<file path="config.mk">
export PLATFORM = asap7
export DESIGN_NAME = alu_op_sequencer
export DESIGN_NICKNAME = d
export VERILOG_FILES = /design/src/rtl/alu_ctrl_pkg.sv /design/src/rtl/alu_op_decode.sv /design/src/rtl/alu_op_sequencer.sv
export SDC_FILE = /design/constraint.sdc
export NUM_CORES = 1
export LEC_CHECK = 0
export ABC_AREA = 1
export BUFFER_PORTS_ARGS = -buffer_cell BUFx2_ASAP7_75t_R
export CAP_MARGIN = 40
export CORE_ASPECT_RATIO = 1.4
export CORE_UTILIZATION = 45
export CORNER = TC
export CTS_CLUSTER_DIAMETER = 20
export DETAILED_ROUTE_END_ITERATION = 8
export PLACE_DENSITY = 0.7
export SLEW_MARGIN = 0
export SYNTH_ARGS = -nofsm -noshare
export SYNTH_HDL_FRONTEND = slang
export SYNTH_SLANG_ARGS = --single-unit
</file>
<file path="constraint.sdc">
# times in ps, capacitances in fF
create_clock -name clock -period 620 [get_ports clock]
set_clock_uncertainty 20 [all_clocks]
set_input_delay 124 -clock clock [delete_from_list [all_inputs] [get_ports clock]]
set_output_delay 124 -clock clock [all_outputs]
set_load 10 [all_outputs]
</file>
<file path="src/rtl/alu_ctrl_pkg.sv">
// Shared definitions for the ALU operation sequencer.
//  - Opcode encodings understood by the downstream ALU (OP_ADD..OP_DIV).
//  - Sequencer state encoding.
//  - Helper telling which opcodes produce a meaningful HI result.
package alu_ctrl_pkg;

  localparam logic [3:0] OP_ADD  = 4'd0;
  localparam logic [3:0] OP_SUB  = 4'd1;
  localparam logic [3:0] OP_AND  = 4'd2;
  localparam logic [3:0] OP_OR   = 4'd3;
  localparam logic [3:0] OP_NEG  = 4'd4;
  localparam logic [3:0] OP_NOT  = 4'd5;
  localparam logic [3:0] OP_SHR  = 4'd6;
  localparam logic [3:0] OP_SHRA = 4'd7;
  localparam logic [3:0] OP_SHL  = 4'd8;
  localparam logic [3:0] OP_ROR  = 4'd9;
  localparam logic [3:0] OP_ROL  = 4'd10;
  localparam logic [3:0] OP_MUL  = 4'd11;
  localparam logic [3:0] OP_DIV  = 4'd12;
  localparam logic [3:0] OP_LAST = 4'd12;

  typedef enum logic [1:0] {
    IDLE = 2'd0,
    EXEC = 2'd1,
    RESP = 2'd2
  } state_t;

  // MUL and DIV are the only ops whose HI output is architecturally written.
  function automatic logic op_writes_hi(input logic [3:0] opcode);
    return (opcode == OP_MUL) || (opcode == OP_DIV);
  endfunction

endpackage

</file>
<file path="src/rtl/alu_op_decode.sv">
// Combinational classifier for an incoming ALU request.
// Ports:
//  i_opcode       opcode of the request
//  i_b            operand B (needed for divide-by-zero detection)
//  o_legal        opcode is one the ALU implements
//  o_div_by_zero  DIV with B == 0
//  o_writes_hi    op updates the HI register
//  o_cycles       number of exec cycles the ALU needs (0 for illegal ops)
module alu_op_decode
  import alu_ctrl_pkg::*;
#(
  parameter int unsigned BASIC_CYCLES = 1,
  parameter int unsigned MUL_CYCLES   = 2,
  parameter int unsigned DIV_CYCLES   = 4
) (
  input  logic [3:0]  i_opcode,
  input  logic [31:0] i_b,
  output logic        o_legal,
  output logic        o_div_by_zero,
  output logic        o_writes_hi,
  output logic [7:0]  o_cycles
);

  // Classify the opcode and look up its exec latency.
  always_comb begin
    o_legal       = 1'b0;
    o_div_by_zero = 1'b0;
    o_writes_hi   = 1'b0;
    o_cycles      = 8'd0;
    if (i_opcode <= OP_LAST) begin
      o_legal       = 1'b1;
      o_div_by_zero = (i_opcode == OP_DIV) && (i_b == 32'd0);
      o_writes_hi   = op_writes_hi(i_opcode);
      case (i_opcode)
        OP_MUL:  o_cycles = 8'(MUL_CYCLES);
        OP_DIV:  o_cycles = 8'(DIV_CYCLES);
        default: o_cycles = 8'(BASIC_CYCLES);
      endcase
    end else begin
      o_legal       = 1'b0;
      o_div_by_zero = 1'b0;
      o_writes_hi   = 1'b0;
      o_cycles      = 8'd0;
    end
  end

endmodule

</file>
<file path="src/rtl/alu_op_sequencer.sv">
// Multi-cycle sequencer in front of a combinational HI/LO ALU.
// Accepts one request per handshake, holds opcode/operands/exec stable for
// the op's latency, captures LO/HI, and returns a response with HI/LO
// register write pulses on the response handshake.
// Ports:
//  clock, clear                 rising-edge clock, synchronous active-low reset
//  req_valid/req_ready          request handshake (ready only in IDLE)
//  req_opcode/req_a/req_b       request payload
//  alu_opcode/alu_exec/alu_a/b  drive to the ALU (from latched regs)
//  alu_result/alu_hi            ALU LO and HI results
//  rsp_valid/rsp_ready          response handshake
//  rsp_lo/rsp_hi/rsp_err        captured response
//  lo_we/hi_we                  register write pulses on the response handshake
//  busy                         sequencer not in IDLE
module alu_op_sequencer
  import alu_ctrl_pkg::*;
#(
  parameter int unsigned BASIC_CYCLES = 1,
  parameter int unsigned MUL_CYCLES   = 2,
  parameter int unsigned DIV_CYCLES   = 4
) (
  input  logic        clock,
  input  logic        clear,
  input  logic        req_valid,
  output logic        req_ready,
  input  logic [3:0]  req_opcode,
  input  logic [31:0] req_a,
  input  logic [31:0] req_b,
  output logic [3:0]  alu_opcode,
  output logic        alu_exec,
  output logic [31:0] alu_a,
  output logic [31:0] alu_b,
  input  logic [31:0] alu_result,
  input  logic [31:0] alu_hi,
  output logic        rsp_valid,
  input  logic        rsp_ready,
  output logic [31:0] rsp_lo,
  output logic [31:0] rsp_hi,
  output logic        rsp_err,
  output logic        lo_we,
  output logic        hi_we,
  output logic        busy
);

  state_t      r_state;
  state_t      w_next_state;
  logic [3:0]  r_opcode;
  logic [31:0] r_a;
  logic [31:0] r_b;
  logic [7:0]  r_cnt;
  logic [31:0] r_rsp_lo;
  logic [31:0] r_rsp_hi;
  logic        r_rsp_err;
  logic        r_writes_hi;

  logic        w_legal;
  logic        w_div_by_zero;
  logic        w_writes_hi;
  logic [7:0]  w_cycles;
  logic        w_req_ready;
  logic        w_exec;
  logic        w_rsp_valid;
  logic        w_lo_we;
  logic        w_hi_we;
  logic        w_accept;

  alu_op_decode #(
    .BASIC_CYCLES (BASIC_CYCLES),
    .MUL_CYCLES   (MUL_CYCLES),
    .DIV_CYCLES   (DIV_CYCLES)
  ) u_decode (
    .i_opcode      (req_opcode),
    .i_b           (req_b),
    .o_legal       (w_legal),
    .o_div_by_zero (w_div_by_zero),
    .o_writes_hi   (w_writes_hi),
    .o_cycles      (w_cycles)
  );

  // Next-state and handshake/strobe decode for the sequencer FSM.
  always_comb begin
    w_next_state = r_state;
    w_req_ready  = 1'b0;
    w_exec       = 1'b0;
    w_rsp_valid  = 1'b0;
    w_lo_we      = 1'b0;
    w_hi_we      = 1'b0;
    case (r_state)
      IDLE: begin
        w_req_ready = 1'b1;
        if (req_valid) begin
          // Illegal ops and divide-by-zero answer immediately without touching the ALU.
          if (!w_legal || w_div_by_zero) begin
            w_next_state = RESP;
          end else begin
            w_next_state = EXEC;
          end
        end else begin
          w_next_state = IDLE;
        end
      end
      EXEC: begin
        w_exec = 1'b1;
        if (r_cnt == 8'd0) begin
          w_next_state = RESP;
        end else begin
          w_next_state = EXEC;
        end
      end
      RESP: begin
        w_rsp_valid = 1'b1;
        if (rsp_ready) begin
          w_lo_we      = !r_rsp_err;
          w_hi_we      = !r_rsp_err && r_writes_hi;
          w_next_state = IDLE;
        end else begin
          w_next_state = RESP;
        end
      end
      default: begin
        w_next_state = IDLE;
      end
    endcase
  end

  assign w_accept = w_req_ready && req_valid;

  // State, operand latch, latency counter and response capture.
  always_ff @(posedge clock) begin
    if (!clear) begin
      r_state     <= IDLE;
      r_opcode    <= 4'd0;
      r_a         <= 32'd0;
      r_b         <= 32'd0;
      r_cnt       <= 8'd0;
      r_rsp_lo    <= 32'd0;
      r_rsp_hi    <= 32'd0;
      r_rsp_err   <= 1'b0;
      r_writes_hi <= 1'b0;
    end else begin
      r_state <= w_next_state;
      case (r_state)
        IDLE: begin
          if (w_accept) begin
            r_opcode    <= req_opcode;
            r_a         <= req_a;
            r_b         <= req_b;
            r_writes_hi <= w_writes_hi;
            if (!w_legal) begin
              r_rsp_lo  <= 32'd0;
              r_rsp_hi  <= 32'd0;
              r_rsp_err <= 1'b1;
            end else if (w_div_by_zero) begin
              r_rsp_lo  <= 32'hFFFF_FFFF;
              r_rsp_hi  <= req_a;
              r_rsp_err <= 1'b1;
            end else begin
              r_cnt <= w_cycles - 8'd1;
            end
          end
        end
        EXEC: begin
          if (r_cnt == 8'd0) begin
            r_rsp_lo  <= alu_result;
            r_rsp_hi  <= alu_hi;
            r_rsp_err <= 1'b0;
          end else begin
            r_cnt <= r_cnt - 8'd1;
          end
        end
        default: begin
          r_cnt <= r_cnt;
        end
      endcase
    end
  end

  // Handshakes and strobes are forced low while clear is asserted, even
  // before the synchronous reset edge has returned the FSM to IDLE.
  assign req_ready  = clear && w_req_ready;
  assign alu_exec   = clear && w_exec;
  assign rsp_valid  = clear && w_rsp_valid;
  assign lo_we      = clear && w_lo_we;
  assign hi_we      = clear && w_hi_we;
  assign busy       = (r_state != IDLE);

  assign alu_opcode = r_opcode;
  assign alu_a      = r_a;
  assign alu_b      = r_b;
  assign rsp_lo     = r_rsp_lo;
  assign rsp_hi     = r_rsp_hi;
  assign rsp_err    = r_rsp_err;

endmodule
</file>
### Word level (Yosys, flattened, before mapping)

Cells that the tools add are included.

* flip-flop bits (word level): 144
* latch bits: 0
* RAM bits: 0
* ROM bits: 0
* input bits: 136
* word-level logic and storage cells: 79
* memories: 0

* add/subtract/negate cells: 2
* multipliers: 0
* div/mod/pow operators: 0
* order comparisons: 1
* equal/unequal tests: 10
* shift operators: 0
* muxes and demuxes: 37
* bitwise gates (word level): 0
* reduce and logical (&&, ||, !) cells: 20

Operators by type and width (number)
* 2-to-1 mux 32 bit: 8
* one-hot mux 32 bit (2 select lines): 2
* zero test 32 bit: 1
* 2-to-1 mux 8 bit: 4
* one-hot mux 8 bit (2 select lines): 1
* subtractor 8 x 1 -> 8 bit (second input constant): 2
* 2-to-1 mux 1 bit: 14
* inequality test 2 bit (second input constant): 5
* == test 4 bit (second input constant): 2
* logical AND 1 bit: 8
* zero test 8 bit: 1
* 2-to-1 mux 2 bit: 4
* one-hot mux 2 bit (3 select lines): 1
* one-hot mux 3 bit (2 select lines): 1
* AND reduction 5 bit: 1
* less-or-equal comparator 4 bit (second input constant): 1
* AND reduction 4 bit: 1
* nonzero test 2 bit: 2
* 2-to-1 mux 3 bit: 1
* inequality test 3 bit (second input constant): 1
* == test 2 x 1 -> 1 bit (second input constant): 1
* == test 2 bit (second input constant): 1
* zero test 1 bit: 2
* zero test 2 bit: 1
* 3 further kinds: 4

### Depth between registers and ports, before layout

Gate-level depths: netlist (run 1).

* depth in word-level cells: 8
* mapped depth: 11

### By module

From an unflattened synthesis (run 1), not the netlist that was laid out.

* cells, all modules: 823
* area total of the unflattened synthesis: 104.014 um^2

By module, submodules not included
* alu_op_sequencer: instances 1, cells each 775, area an instance 99.756 um^2, seq. area each 41.990 um^2
* alu_op_decode: instances 1, cells each 48, area an instance 4.257 um^2, seq. area each 0.000 um^2

### Least setup slack after synthesis (run 1)

Ideal clock, no wire load.

* path type: input-to-output
* from: input clear
* to: output hi_we
* arrival: 346.8 ps
* required time: 476.0 ps
* setup slack: 129.2 ps
* stages: 4
* buffers on the path: 1
* cell sequence: BUFx2 AND3x1 AND3x1 AND2x2

* cells in the longest elaborated chain, start to end: 1

RTL lines
* start, declared: line alu_op_sequencer.sv:23 `input logic clear,`
* logical AND 1 bit: line alu_op_sequencer.sv:184 `assign hi_we = clear && w_hi_we;`
* end, declared: line alu_op_sequencer.sv:41 `output logic hi_we,`

Every way passes these cells.

### Worst setup path in the final report (run 1)

* from: register r_state[0]
* to: output alu_exec

* cells in the longest elaborated chain, start to end: 3

RTL lines
* start, declared: line alu_op_sequencer.sv:45 `state_t r_state;`
* start signal, assigned: line alu_op_sequencer.sv:141 `r_state <= w_next_state;`
* == test 2 x 1 -> 1 bit: line alu_op_sequencer.sv:88 `case (r_state)`
* 2-to-1 mux 1 bit: line alu_op_sequencer.sv:88
* logical AND 1 bit: line alu_op_sequencer.sv:181 `assign alu_exec = clear && w_exec;`
* end, declared: line alu_op_sequencer.sv:30 `output logic alu_exec,`

Every way passes these cells.

==> flow_metrics.tcl, run 1 <==
set metrics [dict create \
    clkLatencyLatePin_ps 84 \
    synthesized_area_per_cell_um2 0.123 \
    initial_core_util_pct 45.7 \
    synthCells 878 \
    timing.final.hold_violations 0 \
    postCtsSetupRepairBufs 0 \
    critical_path_required_ps 476 \
    peak_supply_drop_mv 3.04 \
    wire_length_of_the_first_global_routing_pass_mm 4.04 \
    grt_overflow_total 0 \
    dr_wl_m3_mm 1.20 \
    worstPathArrival_ps 349 \
    leakage_nw 117 \
    holdCritPathClass "reg -> reg" \
    max-clock-path-buffers 2 \
    drc_violations_left 0 \
    ys_seq_area_share_pct 39.0 \
    antenna_violating_nets_post_route 0 \
    fin_crit_ps 493 \
    routed_wirelength_mm 2.60 \
    gp_congestion 0.565 \
    total_core_area_um2 235 \
    holdBufCountCts 0 \
    asyncSetResetFlopFracSynth_pct 0 \
    report.final.slew_viol_count 0 \
    seqCellArea_um2 42.0 \
    antennaDiodeCount 0 \
    rsz_0062_raised_after_global_routing "no" \
    outcome "finished clean" \
    synth_largest_type_area_fraction_pct 39.0 \
    worst-slew-pin-transition_ps 236 \
    multi_input_comb_area_um2 52.9 \
    placementRows 67 \
    die_width_um 15.1 \
    die-area_um2 306 \
    post_cts.resized_instances 0 \
    layout_fillers 1328 \
    final_core_utilization_pct 56.6 \
    p_seq_share_pct 31.5 \
    cts_root_buffer "BUFx4_ASAP7_75t_R" \
    route.detailed.wl_per_inst_um 2.06 \
    max_slew_margin_pct 26.3 \
    setup.reg_to_reg.worst_slack_ps 166 \
    total_switching_power_w 0.000471 \
    place_hpwl_mm 1.85 \
    post_drt_via_cell_ratio 6.61 \
    numPortBuffers 274 \
    yosys.cell_types.count 25 \
    total_vias_in_the_final_route 8325 \
    cts.sink_count 144 \
    max_freq_mhz 2030 \
    clk_pin_slew_ps 15 \
    numCtsBuffers 17 \
    final_nets 1249 \
    synth.top_cells.by_count "154 x INVx1_ASAP7_75t_R, 144 x DFFHQNx1_ASAP7_75t_R, 138 x OA21x2_ASAP7_75t_R, 83 x NAND2x1_ASAP7_75t_R, 75 x OAI21x1_ASAP7_75t_R" \
    h-tree-depth 4 \
    critPathCaptureType "output port" \
    largest_net_degree_at_the_start_of_global_routing 71 \
    m4_routed_length_um 294 \
    hold_slack_ps 39.5 \
    synth_top_cell_by_area "DFFHQNx1_ASAP7_75t_R" \
    detailedRoute.firstIterationViolations 114 \
    ys.flop_type "DFFHQNx1_ASAP7_75t_R" \
    worst-setup-path-type "reg -> out" \
    comb_power_share_pct 43.4 \
    tritoncts "built" \
    drive_gt1_share_pct 42.0 \
    critical_path_peak_fanout 35 \
    worst_setup_path_start_kind "flip-flop" \
    setup-tns-final_ps 0 \
    proportion_of_power_drawn_by_the_clock_network_pct 25.1 \
    ios 275 \
    fin_crit_sh_pct 79.5 \
    synthMostInstantiatedCell "INVx1_ASAP7_75t_R" \
    power_density_nw_per_um2 8630 \
    postSynthRegisterBits 144 \
    yosysWarningCount 1 \
    synthesis.nets 1014 \
    first_global_vias 8012 \
    globalRouteTotalUtil_pct 10.4 \
    power_report.internal_total_w 0.000679 \
    die_h_um 20.3 \
    synthToLayoutAreaGrowth_pct 23.9 \
    syn-cell-area_um2 108 \
    wl_m2_um 937 \
    setup_viol 0 \
    drtPass1Iterations 3 \
    synth.top_cells.by_area "DFFHQNx1_ASAP7_75t_R 39%, OA21x2_ASAP7_75t_R 13%, OAI21x1_ASAP7_75t_R 8.1%, AOI21x1_ASAP7_75t_R 7.8%, NAND2x1_ASAP7_75t_R 6.7%" \
    swShare_pct 40.9 \
    drv.max_cap_violation_count 0 \
]
## through the flow
| stage | cells | power, W | area (um^2) | worst slack [ps] |
|---|---|---|---|---|
| 5_1_grt | 1259 | 0.00118 | 133 | 106 |
| 4_1_cts | 1258 | 0.00115 | 133 | 122 |
| 2_1_floorplan | 878 | 0.000797 | 108 | 129 |
| 3_5_place_dp | 1227 | 0.000870 | 127 | 139 |
| 3_3_place_gp | 1226 | 0.000869 | 127 | 138 |
| 6_report | 1259 | 0.00115 | 133 | 127 |
## final timing paths
path               startpoint     endpoint  depth (start not counted)
setup / recovery   r_state[0]     alu_exec                          4
hold / removal    r_writes_hi  r_writes_hi                          1
setup reg to reg   r_state[0]   rsp_hi[25]                          7
hold reg to reg   r_writes_hi  r_writes_hi                          1
## cell usage in the layout, fill, tap and decap left out, types with 2 or more instances in the layout
cell	n
AND2x2_ASAP7_75t_R	5
AND3x1_ASAP7_75t_R	6
AND4x1_ASAP7_75t_R	2
AO21x1_ASAP7_75t_R	35
AO32x1_ASAP7_75t_R	32
AOI21x1_ASAP7_75t_R	72
BUFx10_ASAP7_75t_R	19
BUFx2_ASAP7_75t_R	275
BUFx24_ASAP7_75t_R	4
BUFx3_ASAP7_75t_R	7
BUFx4f_ASAP7_75t_R	3
BUFx6f_ASAP7_75t_R	4
DFFHQNx1_ASAP7_75t_R	144
INVx1_ASAP7_75t_R	152
INVx3_ASAP7_75t_R	6
NAND2x1_ASAP7_75t_R	83
NAND3x1_ASAP7_75t_R	8
NOR2x1_ASAP7_75t_R	41
OA21x2_ASAP7_75t_R	138
OAI21x1_ASAP7_75t_R	75
XNOR2x2_ASAP7_75t_R	4
## metal layers
layer  global-route usage (%)  up-vias  part of all wire, %
M5                       4.29        0                  6.3
M7                          0        -                    0
M2                       21.8     4305                   36
M3                       19.9      519                   46
M4                       4.91      174                   11
M6                          0        0                    0
M1                          -     3327                    -
## state kept, by name, summed over array words and instances, names as in the netlist
signal,count
alu_b,32
alu_a,32
rsp_err,1
r_writes_hi,1
rsp_lo,32
r_cnt,8
r_state,2
alu_opcode,4
rsp_hi,32
## kinds of logic (layout without fill, tap and decap cells)
group / Yosys count / count (layout) / share of synthesized area, %
buffers and inverters: 226 / 473 / 11.9
AND/OR/NAND/NOR: 150 / 150 / 12.9
AO/OA/AOI/OAI: 354 / 354 / 35.6
flip-flops: 144 / 144 / 39.0
XOR/XNOR: 4 / 4 / 0.596
## power by group through the flow
stage | combinational [W] | clock, W | sequential (W)
5_1_grt | 0.000519 | 0.000301 | 0.000364
3_5_place_dp | 0.000499 | 0 | 0.000372
3_3_place_gp | 0.000497 | 0 | 0.000371
4_1_cts | 0.000500 | 0.000292 | 0.000363
2_1_floorplan | 0.000428 | 0 | 0.000370
6_report | 0.000499 | 0.000289 | 0.000362
## worst max-delay path, cell delays in order, from the launching register on
cell and delay (ps):
DFFHQNx1_ASAP7_75t_R 86, INVx3_ASAP7_75t_R 58, NAND2x2_ASAP7_75t_R 55, NOR2x1_ASAP7_75t_R 18
BUFx2_ASAP7_75t_R 41
## cell type report
| type | instances | share of cell area (%) |
|---|---|---|
| multi-input combinational | 508 | 39.7 |
| sequential | 144 | 31.5 |
| timing repair buffer | 287 | 16.5 |
| inverter | 155 | 5.14 |
| clock buffer | 26 | 3.96 |
| tap | 134 | 2.93 |
| clock inverter | 5 | 0.295 |
(Power assumes the default switching activity.)
==> run 2, diff against run 1 <==
==> constraint.sdc (replaced) <==
# times in ps, capacitances in fF
create_clock -name clock -period 459 [get_ports clock]
set_clock_uncertainty 20 [all_clocks]
set_input_delay 91.8 -clock clock [delete_from_list [all_inputs] [get_ports clock]]
set_output_delay 91.8 -clock clock [all_outputs]
set_load 10 [all_outputs]
==> flow_metrics.tcl, run 2 (synthesized netlist as in run 1, its figures left out) <==
set metrics [dict create \
    path_depth_of_the_worst_reg2reg_path 8 \
    detailedRoute.firstIterationViolations 170 \
    place_hpwl_mm 1.86 \
    drv.max_cap_violation_count 0 \
    worstPathArrival_ps 298 \
    instances_no_fill 1262 \
    die-area_um2 306 \
    min-delay-start "req_a[2]" \
    grt_overflow_total 0 \
    timing.final.hold_violations 0 \
    gp_congestion 0.573 \
    largest_net_degree_at_the_start_of_global_routing 77 \
    report.final.slew_viol_count 0 \
    wire_length_of_the_first_global_routing_pass_mm 4.07 \
    final_cell_mix "277 x BUFx2_ASAP7_75t_R, 152 x INVx1_ASAP7_75t_R, 144 x DFFHQNx1_ASAP7_75t_R" \
    wl_m2_um 962 \
    path_cells "AND3x1, AND3x1, AND2x2, BUFx2" \
    fin_crit_ps 410 \
    numCtsBuffers 17 \
    grt_util_m4_pct 4.50 \
    layout.cell_area.non_filler_um2 133 \
    grt_use_m2_pct 22.0 \
    max_slew_margin_pct 15.7 \
    layout_fillers 1301 \
    power_density_nw_per_um2 11500 \
    grt_most_used_layer "M2" \
    drive_gt1_share_pct 42.1 \
    antennaDiodeCount 0 \
    max-clock-path-buffers 2 \
    critical-path-max-stage-delay_ps 82 \
    holdCritPathClass "in -> reg" \
    routed_wirelength_mm 2.63 \
    synthToLayoutAreaGrowth_pct 23.3 \
    final_nets 1251 \
    max_freq_mhz 2440 \
    cts_root_buffer "BUFx4_ASAP7_75t_R" \
    fin_crit_sh_pct 89.3 \
    peak_supply_drop_mv 3.47 \
    layout_commonest_cell "BUFx2_ASAP7_75t_R" \
    placed_cell_area_um2 127 \
    leakage_nw 116 \
    final_core_utilization_pct 56.4 \
    tritoncts "built" \
    setup-tns-final_ps 0 \
    total_core_area_um2 235 \
    dpl.cell_count 1230 \
    critical_path_required_ps 347 \
    numPortBuffers 274 \
    critical-path-top-cell-by-count "AND3x1_ASAP7_75t_R" \
    timing.critical_path.slowest_stage_cell "DFFHQNx1_ASAP7_75t_R" \
    postCtsSetupRepairBufs 0 \
    rsz_0062_raised_after_global_routing "no" \
    m4_routed_length_um 272 \
    worst-slew-pin-transition_ps 270 \
    worst_setup_path_start_kind "flip-flop" \
    placementRows 67 \
    post_cts.resized_instances 0 \
    drtPass1Iterations 4 \
    critPathCaptureType "output port" \
    reg2reg_end "rsp_hi[27]" \
    cts.sink_count 144 \
    worst_r2r_startpoint "r_state[1]" \
    initial_core_util_pct 45.7 \
    dr_wl_m3_mm 1.22 \
    setup.reg_to_reg.worst_slack_ps 90 \
    clk_pin_slew_ps 16 \
    hold_crit_depth 2 \
    outcome "finished clean" \
    holdPathEnd "alu_a[2]" \
    critical_path_peak_fanout 8 \
    holdBufCountCts 0 \
    die_width_um 15.1 \
    drc_violations_left 0 \
    route.detailed.wl_per_inst_um 2.08 \
    setup_viol 0 \
    die_h_um 20.3 \
    h-tree-depth 4 \
    post_drt_via_cell_ratio 6.66 \
    antenna_violating_nets_post_route 0 \
    globalRouteTotalUtil_pct 10.4 \
    first_global_vias 8044 \
    total_vias_in_the_final_route 8407 \
    grt_use_m3_pct 20.1 \
    clkLatencyLatePin_ps 84 \
    worst-setup-path-type "reg -> out" \
    ios 275 \
]
## run 2: cell types whose count changed in the layout (fill, tap and decap cells not counted), sizes merged
| cell | delta |
|---|---|
| BUF | +2 |
| INV | +1 |
## run 2: per-stage QoR
stage          setup slack, ps  total power (W)  hold WS [ps]
6_report                  49.3          0.00153          11.3
2_1_floorplan             32.6          0.00108          36.5
3_5_place_dp              66.1          0.00118          38.3
4_1_cts                   44.9          0.00154          8.51
3_3_place_gp              73.4          0.00118          39.1
5_1_grt                   35.6          0.00157          4.74
## run 2: worst max-delay path by stage
stage	start	to	slack, ps	depth (start not counted)
after detailed placement	req_opcode[2]	rsp_hi[27]	66	11
final	r_state[0]	hi_we	49	4
after global placement	req_opcode[2]	rsp_hi[22]	73	11
after floorplan	clear	hi_we	33	4
after CTS	r_state[0]	hi_we	45	4
after global routing	r_state[0]	hi_we	36	4
## run 2: layout make-up
type / count / area (um^2) / area share, %
clock buffer: 26 / 4.78 / 3.60
clock inverter: 6 / 0.496 / 0.374
inverter: 155 / 6.85 / 5.16
multi-input combinational: 508 / 52.9 / 39.8
sequential: 144 / 42.0 / 31.6
tap: 134 / 3.91 / 2.94
timing repair buffer: 289 / 21.8 / 16.4
## run 2: report_power, final
group          switching (W)  internal [W]  total (W)
sequential         0.0000193      0.000470   0.000490
combinational       0.000469      0.000206   0.000676
clock               0.000149      0.000216   0.000365
## run 2: worst max-delay path: cells and delay by family, from the launching register on
family / cells / cell delay (ps)
AND/OR/NAND/NOR: 3 / 94
flip-flops: 1 / 82
buffers and inverters: 1 / 36
## run 2: routing by layer
| metal | vias up | share of wire [%] |
|---|---|---|
| M7 | - | 0 |
| M6 | 0 | 0 |
| M5 | 0 | 6.5 |
| M4 | 166 | 10 |
| M3 | 488 | 46 |
| M2 | 4421 | 37 |
| M1 | 3332 | - |
==> run 3, diff against run 2 <==
--- a/config.mk
+++ b/config.mk
@@ -11,8 +11,9 @@
 export CORE_ASPECT_RATIO = 1.4
 export CORE_UTILIZATION = 45
 export CORNER = TC
-export CTS_CLUSTER_DIAMETER = 20
+export CTS_CLUSTER_DIAMETER = 10
 export DETAILED_ROUTE_END_ITERATION = 8
+export GPL_TIMING_DRIVEN = 0
 export PLACE_DENSITY = 0.7
 export SLEW_MARGIN = 0
 export SYNTH_ARGS = -nofsm -noshare
==> flow_metrics.tcl, run 3 (synthesized netlist as in run 1, its figures left out) <==
set metrics [dict create \
    outcome "finished clean" \
    setup_viol 0 \
    leakage_nw 121 \
    total_switching_power_w 0.000647 \
    dpl.cell_count 1285 \
    swShare_pct 40.8 \
    reg2reg_end "rsp_hi[8]" \
    routed_wirelength_mm 2.71 \
    drive_gt1_share_pct 44.5 \
    worstPathArrival_ps 306 \
    die_h_um 20.3 \
    worst-setup-path-type "reg -> out" \
    max-clock-path-buffers 2 \
    post_cts.resized_instances 0 \
    power_report.internal_total_w 0.000937 \
    power_density_nw_per_um2 11600 \
    wire_length_of_the_first_global_routing_pass_mm 4.16 \
    critical-path-max-stage-delay_ps 64 \
    holdPathEnd "alu_a[31]" \
    synthToLayoutAreaGrowth_pct 27.4 \
    comb_power_share_pct 44.5 \
    placed_cell_area_um2 131 \
    topRoutingLayerUsed "M5" \
    fin_crit_sh_pct 91.0 \
    die_width_um 15.1 \
    holdBufCountCts 0 \
    p_seq_share_pct 30.9 \
    final_cell_mix "331 x BUFx2_ASAP7_75t_R, 154 x INVx1_ASAP7_75t_R, 144 x DFFHQNx1_ASAP7_75t_R" \
    tritoncts "built" \
    post_drt_via_cell_ratio 6.58 \
    worst-slew-pin-transition_ps 96.4 \
    clkLatencyLatePin_ps 85 \
    worst_r2r_startpoint "r_state[1]" \
    die-area_um2 306 \
    holdCritPathClass "in -> reg" \
    max_freq_mhz 2390 \
    h-tree-depth 4 \
    globalRouteTotalUtil_pct 10.7 \
    setup-tns-final_ps 0 \
    drc_violations_left 0 \
    postCtsSetupRepairBufs 0 \
    critical-path-top-cell-by-count "AND3x1_ASAP7_75t_R" \
    min-delay-start "req_a[31]" \
    critical_path_required_ps 347 \
    critical_path_peak_fanout 4 \
    drtPass1Iterations 4 \
    ios 275 \
    final_nets 1306 \
    antennaDiodeCount 0 \
    layout.cell_area.non_filler_um2 137 \
    layout_commonest_cell "BUFx2_ASAP7_75t_R" \
    path_depth_of_the_worst_reg2reg_path 8 \
    report.final.slew_viol_count 0 \
    numPortBuffers 273 \
    max_slew_margin_pct 69.9 \
    route.detailed.wl_per_inst_um 2.06 \
    numCtsBuffers 17 \
    gp_congestion 0.573 \
    wl_m2_um 966 \
    critPathCaptureType "output port" \
    grt_overflow_total 0 \
    drv.max_cap_violation_count 0 \
    cts_root_buffer "BUFx4_ASAP7_75t_R" \
    worst_setup_path_start_kind "flip-flop" \
    total_vias_in_the_final_route 8661 \
    path_cells "INVx1, AND3x1, AND3x1, AND2x2, BUFx2" \
    cts.sink_count 144 \
    timing.final.hold_violations 0 \
    dr_wl_m3_mm 1.28 \
    fin_crit_ps 418 \
    m4_routed_length_um 287 \
    largest_net_degree_at_the_start_of_global_routing 17 \
    detailedRoute.firstIterationViolations 148 \
    initial_core_util_pct 45.7 \
    antenna_violating_nets_post_route 0 \
    instances_no_fill 1316 \
    peak_supply_drop_mv 3.05 \
    rsz_0062_raised_after_global_routing "no" \
    place_hpwl_mm 2.15 \
    proportion_of_power_drawn_by_the_clock_network_pct 24.7 \
    first_global_vias 8230 \
    timing.critical_path.slowest_stage_cell "DFFHQNx1_ASAP7_75t_R" \
    clk_pin_slew_ps 16 \
    placementRows 67 \
    setup.worst_path.start "r_state[1]" \
    total_core_area_um2 235 \
    setup.reg_to_reg.worst_slack_ps 105 \
    hold_crit_depth 2 \
]
==> run 3: worst max path at each step <==
stage | end | slack [ps] | cells after the start
detailed placement | rsp_hi[22] | 63 | 11
finish | hi_we | 41 | 5
global placement | rsp_hi[22] | 63 | 11
global route | hi_we | 27 | 5
CTS | hi_we | 38 | 5
floorplan | hi_we | 33 | 4
==> run 3: area by class of cell <==
class                      instances  area, um^2
clock buffer                      26        5.28
sequential                       144        42.0
inverter                         155        6.81
buffer                            71        5.96
fill                            1397        98.3
multi-input combinational        508        52.9
clock inverter                     5       0.394
timing repair buffer             273        19.9
tap                              134        3.91
==> run 3: metal layers <==
| layer | track usage [%] | vias up |
|---|---|---|
| M1 | - | 3441 |
| M2 | 21.6 | 4536 |
| M3 | 21.3 | 501 |
| M4 | 5.00 | 183 |
| M5 | 4.71 | 0 |
| M6 | 0 | 0 |
| M7 | 0 | - |
==> run 3: worst max-delay path: cells and delay by family (launching register included) <==
family                 cells  cell delay, ps
and+or+nand+nor            3              90
buffers and inverters      2              65
DFF                        1              64
==> run 3: power by group through the flow <==
stage | clock network (W) | registers, W | logic [W]
after floorplan | 0 | 0.000499 | 0.000578
after global placement | 0 | 0.000501 | 0.000704
after detailed placement | 0 | 0.000501 | 0.000706
after CTS | 0.000394 | 0.000489 | 0.000708
after global routing | 0.000405 | 0.000491 | 0.000731
final | 0.000391 | 0.000489 | 0.000704
==> run 3: stage by stage <==
stage | util, % | hold slack (ps) | setup slack [ps] | power [W]
6_report | 58.2 | 9.72 | 41.4 | 0.00158
4_1_cts | 58.2 | 8.05 | 38.3 | 0.00159
2_1_floorplan | - | 36.5 | 32.6 | 0.00108
3_5_place_dp | 55.8 | 38.2 | 63.1 | 0.00121
3_3_place_gp | 55.8 | 39.1 | 63.4 | 0.00120
5_1_grt | 58.2 | 3.95 | 27.0 | 0.00163
